<file path="src/rtl/pc_sequencer.sv">
// PC register and instruction-fetch sequencer: req/ack IM fetch, delayed-slot redirects, stall and exceptions.
// Optional macro PCSEQ_ALIGN_CHK_EN adds align_err and traps misaligned redirect targets.
module pc_sequencer #(
    parameter logic [31:0] RESET_PC   = 32'h0000_3000,
    parameter logic [31:0] EXC_VECTOR = 32'h0000_4180
) (
    input  logic        clk,
    input  logic        reset,
    output logic [31:0] pc_out,
    output logic [1:0]  npc_op,
    input  logic [31:0] npc_in,
    input  logic        br_valid,
    input  logic [1:0]  br_op,
    input  logic        stall,
    output logic        im_req,
    input  logic        im_ack,
    output logic        if_valid,
    input  logic        exc_req,
    output logic [31:0] epc,
    output logic        redir_drop
`ifdef PCSEQ_ALIGN_CHK_EN
    ,
    output logic        align_err
`endif
);

    typedef enum logic [1:0] {
        S_IDLE  = 2'd0,
        S_FETCH = 2'd1,
        S_VALID = 2'd2
    } state_t;

    state_t      state, state_d;
    logic [31:0] pc_d, epc_d, pend_tgt, pend_tgt_d;
    logic        pend_v, pend_v_d;
    logic        align_d;

    always_ff @(posedge clk or posedge reset) begin
        if (reset) begin
            state    <= S_IDLE;
            pc_out   <= RESET_PC;
            epc      <= '0;
            pend_v   <= 1'b0;
            pend_tgt <= '0;
        end else begin
            state    <= state_d;
            pc_out   <= pc_d;
            epc      <= epc_d;
            pend_v   <= pend_v_d;
            pend_tgt <= pend_tgt_d;
        end
    end

`ifdef PCSEQ_ALIGN_CHK_EN
    always_ff @(posedge clk or posedge reset) begin
        if (reset) align_err <= 1'b0;
        else       align_err <= align_d;
    end
`endif

    // NOTE: every combinational output gets a default first so no path can infer a latch.
    always_comb begin
        state_d    = state;
        pc_d       = pc_out;
        epc_d      = epc;
        pend_v_d   = pend_v;
        pend_tgt_d = pend_tgt;
        im_req     = 1'b0;
        if_valid   = 1'b0;
        redir_drop = 1'b0;
        align_d    = 1'b0;
        npc_op     = br_valid ? br_op : 2'b00;

        case (state)
            S_IDLE:  state_d = S_FETCH;
            S_FETCH: begin
                im_req = 1'b1;
                if (im_ack) state_d = S_VALID;
            end
            S_VALID: begin
                if_valid = 1'b1;
                if (!stall) begin
                    state_d = S_FETCH;
                    if (pend_v) begin
                        pc_d     = pend_tgt;
                        pend_v_d = 1'b0;
`ifdef PCSEQ_ALIGN_CHK_EN
                        if (pend_tgt[1:0] != 2'b00) begin
                            epc_d   = pend_tgt;
                            pc_d    = EXC_VECTOR;
                            state_d = S_IDLE;
                            align_d = 1'b1;
                        end
`endif
                    end else begin
                        pc_d = pc_out + 32'd4;
                    end
                end
            end
            default: state_d = S_IDLE;
        endcase

        // Redirect capture; a second redirect while one is pending is dropped.
        if (state != S_IDLE && br_valid) begin
            if (pend_v) begin
                redir_drop = 1'b1;
            end else begin
                pend_tgt_d = npc_in;
                pend_v_d   = 1'b1;
`ifdef PCSEQ_ALIGN_CHK_EN
                if (npc_in[1:0] != 2'b00) begin
                    epc_d    = npc_in;
                    pc_d     = EXC_VECTOR;
                    pend_v_d = 1'b0;
                    state_d  = S_IDLE;
                    align_d  = 1'b1;
                end
`endif
            end
        end

        // Exception overrides any acceptance, ack or redirect in the same cycle.
        if (state != S_IDLE && exc_req) begin
            epc_d      = pc_out;
            pc_d       = EXC_VECTOR;
            pend_v_d   = 1'b0;
            state_d    = S_IDLE;
            redir_drop = 1'b0;
            align_d    = 1'b0;
        end
    end

endmodule

</file>
<file path="config.mk">
export PLATFORM = asap7
export DESIGN_NAME = pc_sequencer
export DESIGN_NICKNAME = d
export VERILOG_FILES = /design/src/rtl/pc_sequencer.sv
export SDC_FILE = /design/constraint.sdc
export NUM_CORES = 1
export LEC_CHECK = 0
export BUFFER_PORTS_ARGS = -buffer_cell BUFx2_ASAP7_75t_R
export CAP_MARGIN = 10
export CORE_UTILIZATION = 57
export CORNER = BC
export CTS_BUF_LIST = BUFx8_ASAP7_75t_R BUFx16f_ASAP7_75t_R
export CTS_CLUSTER_DIAMETER = 40
export DETAILED_ROUTE_END_ITERATION = 7
export HOLD_SLACK_MARGIN = 15.0
export PLACE_DENSITY = 0.9
export SLEW_MARGIN = 20
export SYNTH_ARGS = -nofsm -noshare
export SYNTH_HDL_FRONTEND = slang
export SYNTH_SLANG_ARGS = --single-unit
</file>
<file path="constraint.sdc">
# times in ps, capacitances in fF
create_clock -name clk -period 307 [get_ports clk]
set_input_delay 15.35 -clock clk [delete_from_list [all_inputs] [get_ports clk]]
set_output_delay 15.35 -clock clk [all_outputs]
set_load 2 [all_outputs]
</file>
# Word-level counts from Yosys, hierarchy flattened
# Cells that the tools add are included.
op_classes:
  reduce_logical: 8
  n_mux: 19
  bitwise_logic: 1
  eq_ne: 5
  addsub: 1
op_table:
  columns: ["cell", "n"]
  rows:
  - ["$mux 32", 4]
  - ["$add 32x3->32 const B", 1]
  - ["$mux 1", 10]
  - ["$mux 2", 4]
  - ["$ne 3x3->1 const B", 2]
  - ["$pmux 2 s3", 1]
  - ["$reduce_and 2->1", 3]
  - ["$reduce_bool 2->1", 2]
  - ["$eq 2x1->1 const B", 1]
  - ["$eq 2x2->1 const B", 1]
  - ["$logic_and 1x1->1", 2]
  - ["$logic_not 2->1", 1]
  - ["$ne 2x1->1 const B", 1]
  - ["$not 1->1", 1]
word_totals:
  regBits: 99
  output_inout_bits: 69
  input_bits: 40

# Logic depth before layout (Yosys ltp)
# Gate-level depths: netlist (run 1).
depth:
  word_depth: 5
  depth_mapped: 8

# Least setup slack after synthesis (run 1)
# Ideal clock, no wire load.
synth_path:
  path_kind: "flip-flop to flip-flop"
  startpoint: "register pc_out[23]"
  endpoint: "register pc_out[31]"
  t_required_ps: 301.3
  path_stages_with_launch: 7
  slack_ps: 91.4
  arrival_ps: 209.9
  setup_time_ps: 5.7
  path_cell_list: "DFFASRHQNx1 BUFx6f OR5x1 OR5x1 OR5x1 AO21x1 AO221x2"
synth_via:
  elab_chain_cells: 5
synth_lines:
  columns: ["item", "line", "source"]
  rows:
  - ["from (decl)", "9", "output logic [31:0] pc_out,"]
  - ["from (signal assigned)", "47", "pc_out <= pc_d;"]
  - ["$add 32x3->32", "96", "pc_d = pc_out + 32'd4;"]
  - ["$mux 32", "84", "if (pend_v) begin"]
  - ["$mux 32", "82", "if (!stall) begin"]
  - ["$mux 32", "74", "case (state)"]
  - ["$mux 32", "123", "if (state != S_IDLE && exc_req) begin"]
# Every way passes these cells. The select of a mux whose other input is x is not followed.
# A chain may end at the register's enable or synchronous reset.

# Worst setup path in the final report (run 1)
layout_path:
  startpoint: "register state[1]"
  endpoint: "output port redir_drop"
layout_via:
  elab_chain_cells: 4
  elab_cells_between_ends: 5
layout_lines:
  columns: ["item", "line", "source"]
  rows:
  - ["from (decl)", "33", "state_t state, state_d;"]
  - ["from (signal assigned)", "46", "state <= state_d;"]
  - ["$reduce_bool 2->1 *", "104, 123", null]
  - ["$logic_and 1x1->1", "104", "if (state != S_IDLE && br_valid) begin"]
  - ["$mux 1", "104", null]
  - ["$mux 1 *", "123", null]
  - ["to (decl)", "20", "output logic redir_drop"]
# Mark *: on every way between the ends. The rest lies on a longest branch, timed or not.

==> flow_results.org, run 1 <==
** Power and ir drop
- Final Total Pwr :: 2.42 mW
- Pleak :: 46.7 nW
- Worst supply voltage drop on vdd :: 8930 µV
- PD cells :: ~25,000 mW/mm²

** Worst setup path
- The worst setup path is captured at an output port.
- Register-to-register setup slack :: 58 ps
- CP Cell Sequence :: NAND2x1 > NAND2x1 > AND2x2 > AND3x1 > BUFx2
- Among all stages on the critical path, the largest delay is contributed by DFFASRHQNx1_ASAP7_75t_R.
- Most prevalent standard cell on the critical path :: NAND2x1_ASAP7_75t_R
- Worst-path maximum fanout :: 12
- Required time worst endpoint :: 292 ps
- The worst setup path is of the register to output port kind.
- On the critical path the largest part of the delay comes from simple AND/OR/NAND/NOR gates.
- Worst path max stage delay :: 56 ps
- STA classifies the critical path startpoint as a register.
- Number of cells on the worst reg-to-reg path :: 5
- Together, buffers and inverters on the worst path number 1.
- R2r startpoint :: pc_out[2]
- STA puts the critical path data arrival time at 236 ps.
- The worst register-to-register path ends at pc_out[24].

** Timing
- For the final routed database, the setup TNS stands at 0 ps.
- Clock skew on the completed layout was measured at roughly 3.6 ps.
- Worst rel slew slack :: 0.422
- Setup repair after global routing left no endpoint under its margin.
- Highest clock rate :: 3.98 GHz
- Count of pins over their slew limit :: 0
- The worst path needs 251 ps of the cycle, external delays included.
- Hold timing on the final database bottoms out at a slack of 16.1 ps.
- The number of failing hold endpoints at the final stage is 0.
- At the pin with the least slew margin, the transition time is 185 ps.
- Setup violations remaining at the end of the flow were counted as 0.
- Final critical-path share of the clock period :: 0.818

** CTS
- Post-CTS repair changed the size of 0 cells.
- Sinks on the clock net :: 99
- The clock tree synthesis step divided the H-tree into 3 levels.
- Number of buffers inserted during clock tree synthesis :: 9
- Clock buffer depth :: 2
- Clock latency at the later pin of the worst-skew pair :: ~43 ps
- Root buffer cell :: BUFx8_ASAP7_75t_R
- CTS tree :: done
- Clock Pin Slew Worst Setup and Hold Paths :: 14 ps

** Drt
- Once detail routing completed, the nets flagged for antenna violations numbered 0.
- Router iterations before antenna repair :: 4
- Total number of vias :: 6,466
- In the routed design, unresolved DRC markers number 0.
- Wire length after detailed routing :: 1760 µm
- In the routed layout, each cell is associated on average with a via count of 7.00.
- Routed WL per cell :: 1.90 µm
- Starting DRC count in detailed routing :: just over 200

** Floorplanning
- Initial core utilization :: 0.583
- In this run the count of I/O pins placed on the die edge is 109.
- The die is 13.5 µm tall.
- The die covers ~180 µm².
- Std cell rows :: 42
- Die span in x :: between 10 and 15 µm
- After floorplanning, the core was sized to cover between 100 and 150 µm².

** Logic synthesis
- Share of synthesized area occupied by flip-flops and latches :: 0.496
- After synthesis the netlist holds a flip-flop and latch count of 99.
- Unique cell type count in the Yosys netlist :: 28
- Of the total synthesized cell area, the portion taken by full adders, half adders and majority gates is 0.
- After synthesis, the largest family of logic cells by area is compound AO/OA/AOI/OAI gates.
- Synthesized-area fraction occupied by and/or/nand/nor cells :: 0.189
- Yosys warnings :: 1
- Synthesized cell area :: 75.7 µm²
- The commonest cells after synthesis are 99 x DFFASRHQNx1_ASAP7_75t_R, 94 x INVx1_ASAP7_75t_R, 74 x OA21x2_ASAP7_75t_R.
- Top flip-flop cell by instance count after synthesis :: DFFASRHQNx1_ASAP7_75t_R
- The biggest area contributor in the post-synthesis netlist is DFFASRHQNx1_ASAP7_75t_R.
- Instance count of the mapped netlist :: 541
- Of the total synthesized cell area, the portion taken by XOR and XNOR cells is 0.
- Average cell area after synthesis :: 0.140 µm²
- Proportion of register bits with asynchronous set or reset after synthesis :: 1.00
- Among all cell types in the netlist, the one instantiated most often is DFFASRHQNx1_ASAP7_75t_R.
- The share of synthesized area in the top cell type comes to 0.496.
- Leading post-synthesis cells by cell area :: DFFASRHQNx1_ASAP7_75t_R 50%, OA21x2_ASAP7_75t_R 10%, OR3x1_ASAP7_75t_R 5.8%
- Post-synthesis compound-gate area fraction :: 0.225

** GRT
- Residual overflow from global routing :: 0
- In the global route stage, overall resource usage came out at 0.121.
- Via count of the first global-routing pass :: 5,746
- Entering global routing, the biggest net connects between 50 and 60 pins.
- First-pass GRT wire length :: 2820 µm

** Status
- Outcome :: finished clean

** Finish
- Compared with the post-synthesis result, the final layout area differs by 29.6%.
- Ant diodes :: 0
- Number of nets at the end of the flow :: 876
- Proportion of layout cells with a drive suffix above 1 :: 0.396

** Worst hold path
- The min-delay analysis places its worst path in the category primary input to asynchronous set/reset pin.

** Placed design
- Detailed placer's ending HPWL :: 1230 µm
- In this run the tool buffered the top-level ports with 108 buffer cells.
- Global placement routability congestion :: 0.594

** Run
- Count of maximum capacitance violations :: 0
[worst max-delay path by stage]
stage,slack [ps],cells after the start,endpoint,startpoint
after detailed placement,65,5,pc_out[24],pc_out[2]
after global routing,47,5,redir_drop,state[1]
after CTS,58,5,redir_drop,state[1]
after global placement,70,5,pc_out[24],pc_out[2]
final,56,5,redir_drop,state[1]
after floorplan,32,1,pc_out[12],reset
[flip-flops by register name, summed over array words and instances (netlist names)]
signal    cells
epc          32
pc_out       32
pend_tgt     32
state         2
pend_v        1
[cells in the final DEF (no fill, tap or decap), types with 8 or more instances in the layout]
cell,count
AO22x1_ASAP7_75t_R,11
NOR2x1_ASAP7_75t_R,16
OA21x2_ASAP7_75t_R,74
OR3x1_ASAP7_75t_R,49
AO32x1_ASAP7_75t_R,11
TIEHIx1_ASAP7_75t_R,99
OR5x1_ASAP7_75t_R,9
AO21x1_ASAP7_75t_R,26
INVx1_ASAP7_75t_R,96
BUFx2_ASAP7_75t_R,213
OAI21x1_ASAP7_75t_R,8
AND2x2_ASAP7_75t_R,13
DFFASRHQNx1_ASAP7_75t_R,99
OAI22x1_ASAP7_75t_R,8
BUFx8_ASAP7_75t_R,9
NAND2x1_ASAP7_75t_R,41
[logic make-up (layout without fill, tap and decap cells)]
group / Yosys count / in the layout
other: 1 / 99
AND/OR/NAND/NOR: 157 / 157
buffers and inverters: 130 / 331
AO/OA/AOI/OAI: 154 / 154
flip-flops: 99 / 99
[report_power, final]
group          leakage [nW]  internal [mW]  switching [mW]
clock network          1.53          0.139           0.160
registers              11.8          0.798           0.192
logic                  33.4          0.582           0.550
[stage by stage]
stage	std cells	util	setup slack [ps]	area (µm²)
after floorplan	639	-	31.7	80.0
after global placement	804	0.682	69.5	88.5
after detailed placement	804	0.682	65.3	88.5
after CTS	924	0.756	57.6	98.1
after global routing	924	0.756	47.1	98.1
final	924	0.756	55.8	98.1
[area by class of cell]
cell class                      instances  area [µm²]
Tie cell                               99        4.33
Clock buffer                            9        1.57
Clock inverter                          6       0.321
Timing Repair Buffer                  222        16.4
Inverter                               94        4.13
Sequential cell                        99        37.5
Multi-Input combinational cell        311        31.3
Tap cell                               84        2.45
Fill cell                             629        31.7
[routing by layer]
metal	track usage	wire, µm
M2	0.285	554
M3	0.237	856
M4	0.0367	275
M5	0.0355	69
M6	0	1
M7	0	0
[repair_timing]
item,in CTS,in global routing
hold buffers,105,0
setup buffers,0,0
hold endpoints to repair,44,0
[worst reg2reg max path: stages (launching register included)]
cell and delay [ps]:
DFFASRHQNx1_ASAP7_75t_R 56, OR5x1_ASAP7_75t_R 46, OR3x1_ASAP7_75t_R 47, NOR2x1_ASAP7_75t_R 35, AND5x1_ASAP7_75t_R 34, OR5x1_ASAP7_75t_R 17
Note: power is estimated with default switching activity, not from simulation.
==> inputs of run 2 (changes only) <==
--- a/config.mk
+++ b/config.mk
@@ -7,13 +7,13 @@
 export LEC_CHECK = 0
 export BUFFER_PORTS_ARGS = -buffer_cell BUFx2_ASAP7_75t_R
 export CAP_MARGIN = 10
-export CORE_UTILIZATION = 57
+export CORE_UTILIZATION = 51
 export CORNER = BC
 export CTS_BUF_LIST = BUFx8_ASAP7_75t_R BUFx16f_ASAP7_75t_R
 export CTS_CLUSTER_DIAMETER = 40
 export DETAILED_ROUTE_END_ITERATION = 7
 export HOLD_SLACK_MARGIN = 15.0
-export PLACE_DENSITY = 0.9
+export PLACE_DENSITY = 0.86
 export SLEW_MARGIN = 20
 export SYNTH_ARGS = -nofsm -noshare
 export SYNTH_HDL_FRONTEND = slang
==> constraint.sdc (replaced) <==
# times in ps, capacitances in fF
create_clock -name clk -period 230 [get_ports clk]
set_input_delay 11.5 -clock clk [delete_from_list [all_inputs] [get_ports clk]]
set_output_delay 11.5 -clock clk [all_outputs]
set_load 2 [all_outputs]
==> flow_results.org, run 2 (same netlist as run 1, synthesis figures left out) <==
** Timing
- Count of pins over their slew limit :: 0
- Setup repair after global routing left no endpoint under its margin.
- Setup TNS Final :: 0 ps
- Slew at the pin closest to its max-slew limit :: 153 ps
- Worst Slack Setup Final :: roughly 7.5 ps
- Final Hold Violating Endpoints :: 0
- After layout, the minimum clock period comes to about 220 ps.
- Worst Skew :: about 2.7 ps
- In the finished design, the share of the clock period the worst path needs comes to 0.967.
- Highest clock rate :: about 4.5 GHz
- Setup violations remaining at the end of the flow were counted as 0.
- Worst rel slew slack :: 0.523

** Floorplanning
- The die is ~14 µm tall.
- Initial core utilization :: 0.524
- The core region is 144 µm².
- Die span in x :: 14.2 µm
- Area enclosed by the die boundary :: 201 µm²
- During I/O placement, the number of pins put on the boundary was 109.
- Std cell rows :: 44

** Placed design
- Once detailed placement completed, the half-perimeter wirelength came to around 1300 µm.
- During placement, the flow inserted port buffers numbering 108.
- Global placement routability congestion :: between 0.6 and 0.7
- Placement-stage cell area :: ~90 µm²
- OpenSTA, run right after detailed placement, puts the worst setup slack at 15.1 ps.

** Power and ir drop
- Final Total Pwr :: 3.38 mW
- Pleak :: 49.6 nW
- IR analysis of the VDD net gives a maximum drop of 8330 µV.
- Power spread over the standard cell area amounts to about 34,000 mW/mm².

** Worst setup path
- Startpoint type of the worst setup path :: register
- For the worst setup path, the data arrival time is 211 ps.
- For the worst setup path, the data required time is approximately 220 ps.
- Traced cell by cell, the critical path runs through NAND2x1 > NAND2x2 > AND2x2 > AND3x1 > BUFx2.
- Crit end category :: output port
- Cell with the largest stage delay on the worst path :: DFFASRHQNx1_ASAP7_75t_R
- Worst-path maximum fanout :: 11
- The worst setup path is of the register to output port kind.
- For this run, the slowest stage of the critical path takes 54 ps.

** GRT
- Overall Global Routing Usage :: 0.114
- The via count of the first global-routing pass was about 6,000.
- Residual overflow from global routing :: 0
- Entering global routing, the biggest net connects 44 pins.
- First-pass GRT wire length :: 2920 µm

** Drt
- Post-detailed-route DRC marker count :: 0
- Router iterations before antenna repair :: 4
- The routed design has 1840 µm of wire.
- Vias per inst :: 6.84
- After detailed routing, no signal wire sits above M6.
- Total number of vias :: 6,514
- M2 wire length :: 583 µm
- Once detail routing completed, the nets flagged for antenna violations numbered 0.
- Detail Route M3 WL :: ~890 µm
- After the first detailed-routing iteration, the DRC count stood at 244.
- Wire segments on M4 add up to between 200 and 300 µm in the final route.
- Routed WL per cell :: ~1.9 µm

** CTS
- Number of buffers inserted during clock tree synthesis :: 9
- Root buffer cell :: BUFx8_ASAP7_75t_R
- The clock reaches the later pin of the worst-skew pair after 42 ps.
- Sinks on the clock net :: 99
- Clock Pin Slew Worst Setup and Hold Paths :: 14 ps
- The H-tree generated during clock tree synthesis spans 3 levels.
- CTS tree :: done
- In this run the deepest clock path goes through 2 buffers.

** Status
- Outcome :: finished clean

** Finish
- In the layout the commonest cells are 215 x BUFx2_ASAP7_75t_R, 99 x DFFASRHQNx1_ASAP7_75t_R, 99 x TIEHIx1_ASAP7_75t_R.
- The largest registers in the layout are epc x32, pc_out x32, pend_tgt x32.
- Final instance area :: between 100 and 150 µm²
- The library cell used most frequently in the layout, excluding fill and tap cells, is BUFx2_ASAP7_75t_R.
- Synth-to-layout area growth :: 33.4%
- Number of nets at the end of the flow :: 899
- Fraction of the core area covered by cells at the end of the flow :: 0.699
- Of the cells placed in the final design, the portion with a size suffix greater than 1 is 0.416.
- Ant diodes :: 0

** Worst hold path
- The min-delay analysis places its worst path in the category primary input to register.

** Run
- Max-cap violations in this run came to 0.
==> run 2: cell count changes in the layout (fill, tap and decap cells not counted), sizes merged <==
cell,before,now
INV,100,97
BUF,231,258
==> run 2: what timing repair did <==
item / CTS / global route
setup buffers: 0 / 1
hold buffers: 107 / 0
hold endpoints to repair: 72 / 0
gates resized for setup: 1 / 0
setup endpoints to repair: 1 / 1
==> run 2: final cells by class <==
type / count / area, µm²
Clock buffer: 13 / 2.27
Clock inverter: 3 / 0.146
Fill cell: 680 / 43.4
Inverter: 94 / 4.13
Multi-Input combinational cell: 311 / 31.4
Sequential cell: 99 / 37.5
Tap cell: 88 / 2.57
Tie cell: 99 / 4.33
Timing Repair Buffer: 245 / 18.6
==> run 2: stage by stage <==
stage               std cells  hold slack [ps]
finish                    952             18.2
global route              952             16.9
CTS                       951             17.4
detailed placement        828             27.9
global placement          828             27.8
floorplan                 639             16.4
==> run 2: power breakdown <==
group          internal (mW)  switching [mW]  total, mW
clock network          0.258           0.214      0.473
registers               1.07           0.209       1.27
logic                  0.836           0.801       1.64
==> run 2: worst max-delay path: cells and delay by family, from the launching register on <==
| family | cells | cell delay [ps] |
|---|---|---|
| flops | 1 | 54 |
| simple gates | 4 | 98 |
| buf+inv | 1 | 16 |
==> run 2: layer usage <==
| layer | track usage | up-vias |
|---|---|---|
| M1 | - | 2373 |
| M2 | 0.269 | 3421 |
| M3 | 0.226 | 632 |
| M4 | 0.0286 | 86 |
| M5 | 0.0383 | 2 |
| M6 | 0 | 0 |
| M7 | 0 | - |
==> run 2: path summary, 6_finish.rpt <==
path,from,end,slack [ps],depth (start not counted)
worst max register to register,pc_out[6],pc_out[20],9,6
worst min register to register,pc_out[1],pc_out[1],40,1
worst max-delay path,state[0],redir_drop,7,5
worst min-delay path,npc_in[17],pend_tgt[17],18,5
max in group asynchronous,reset,epc[31],124,5
min in group asynchronous,reset,pc_out[29],21,4
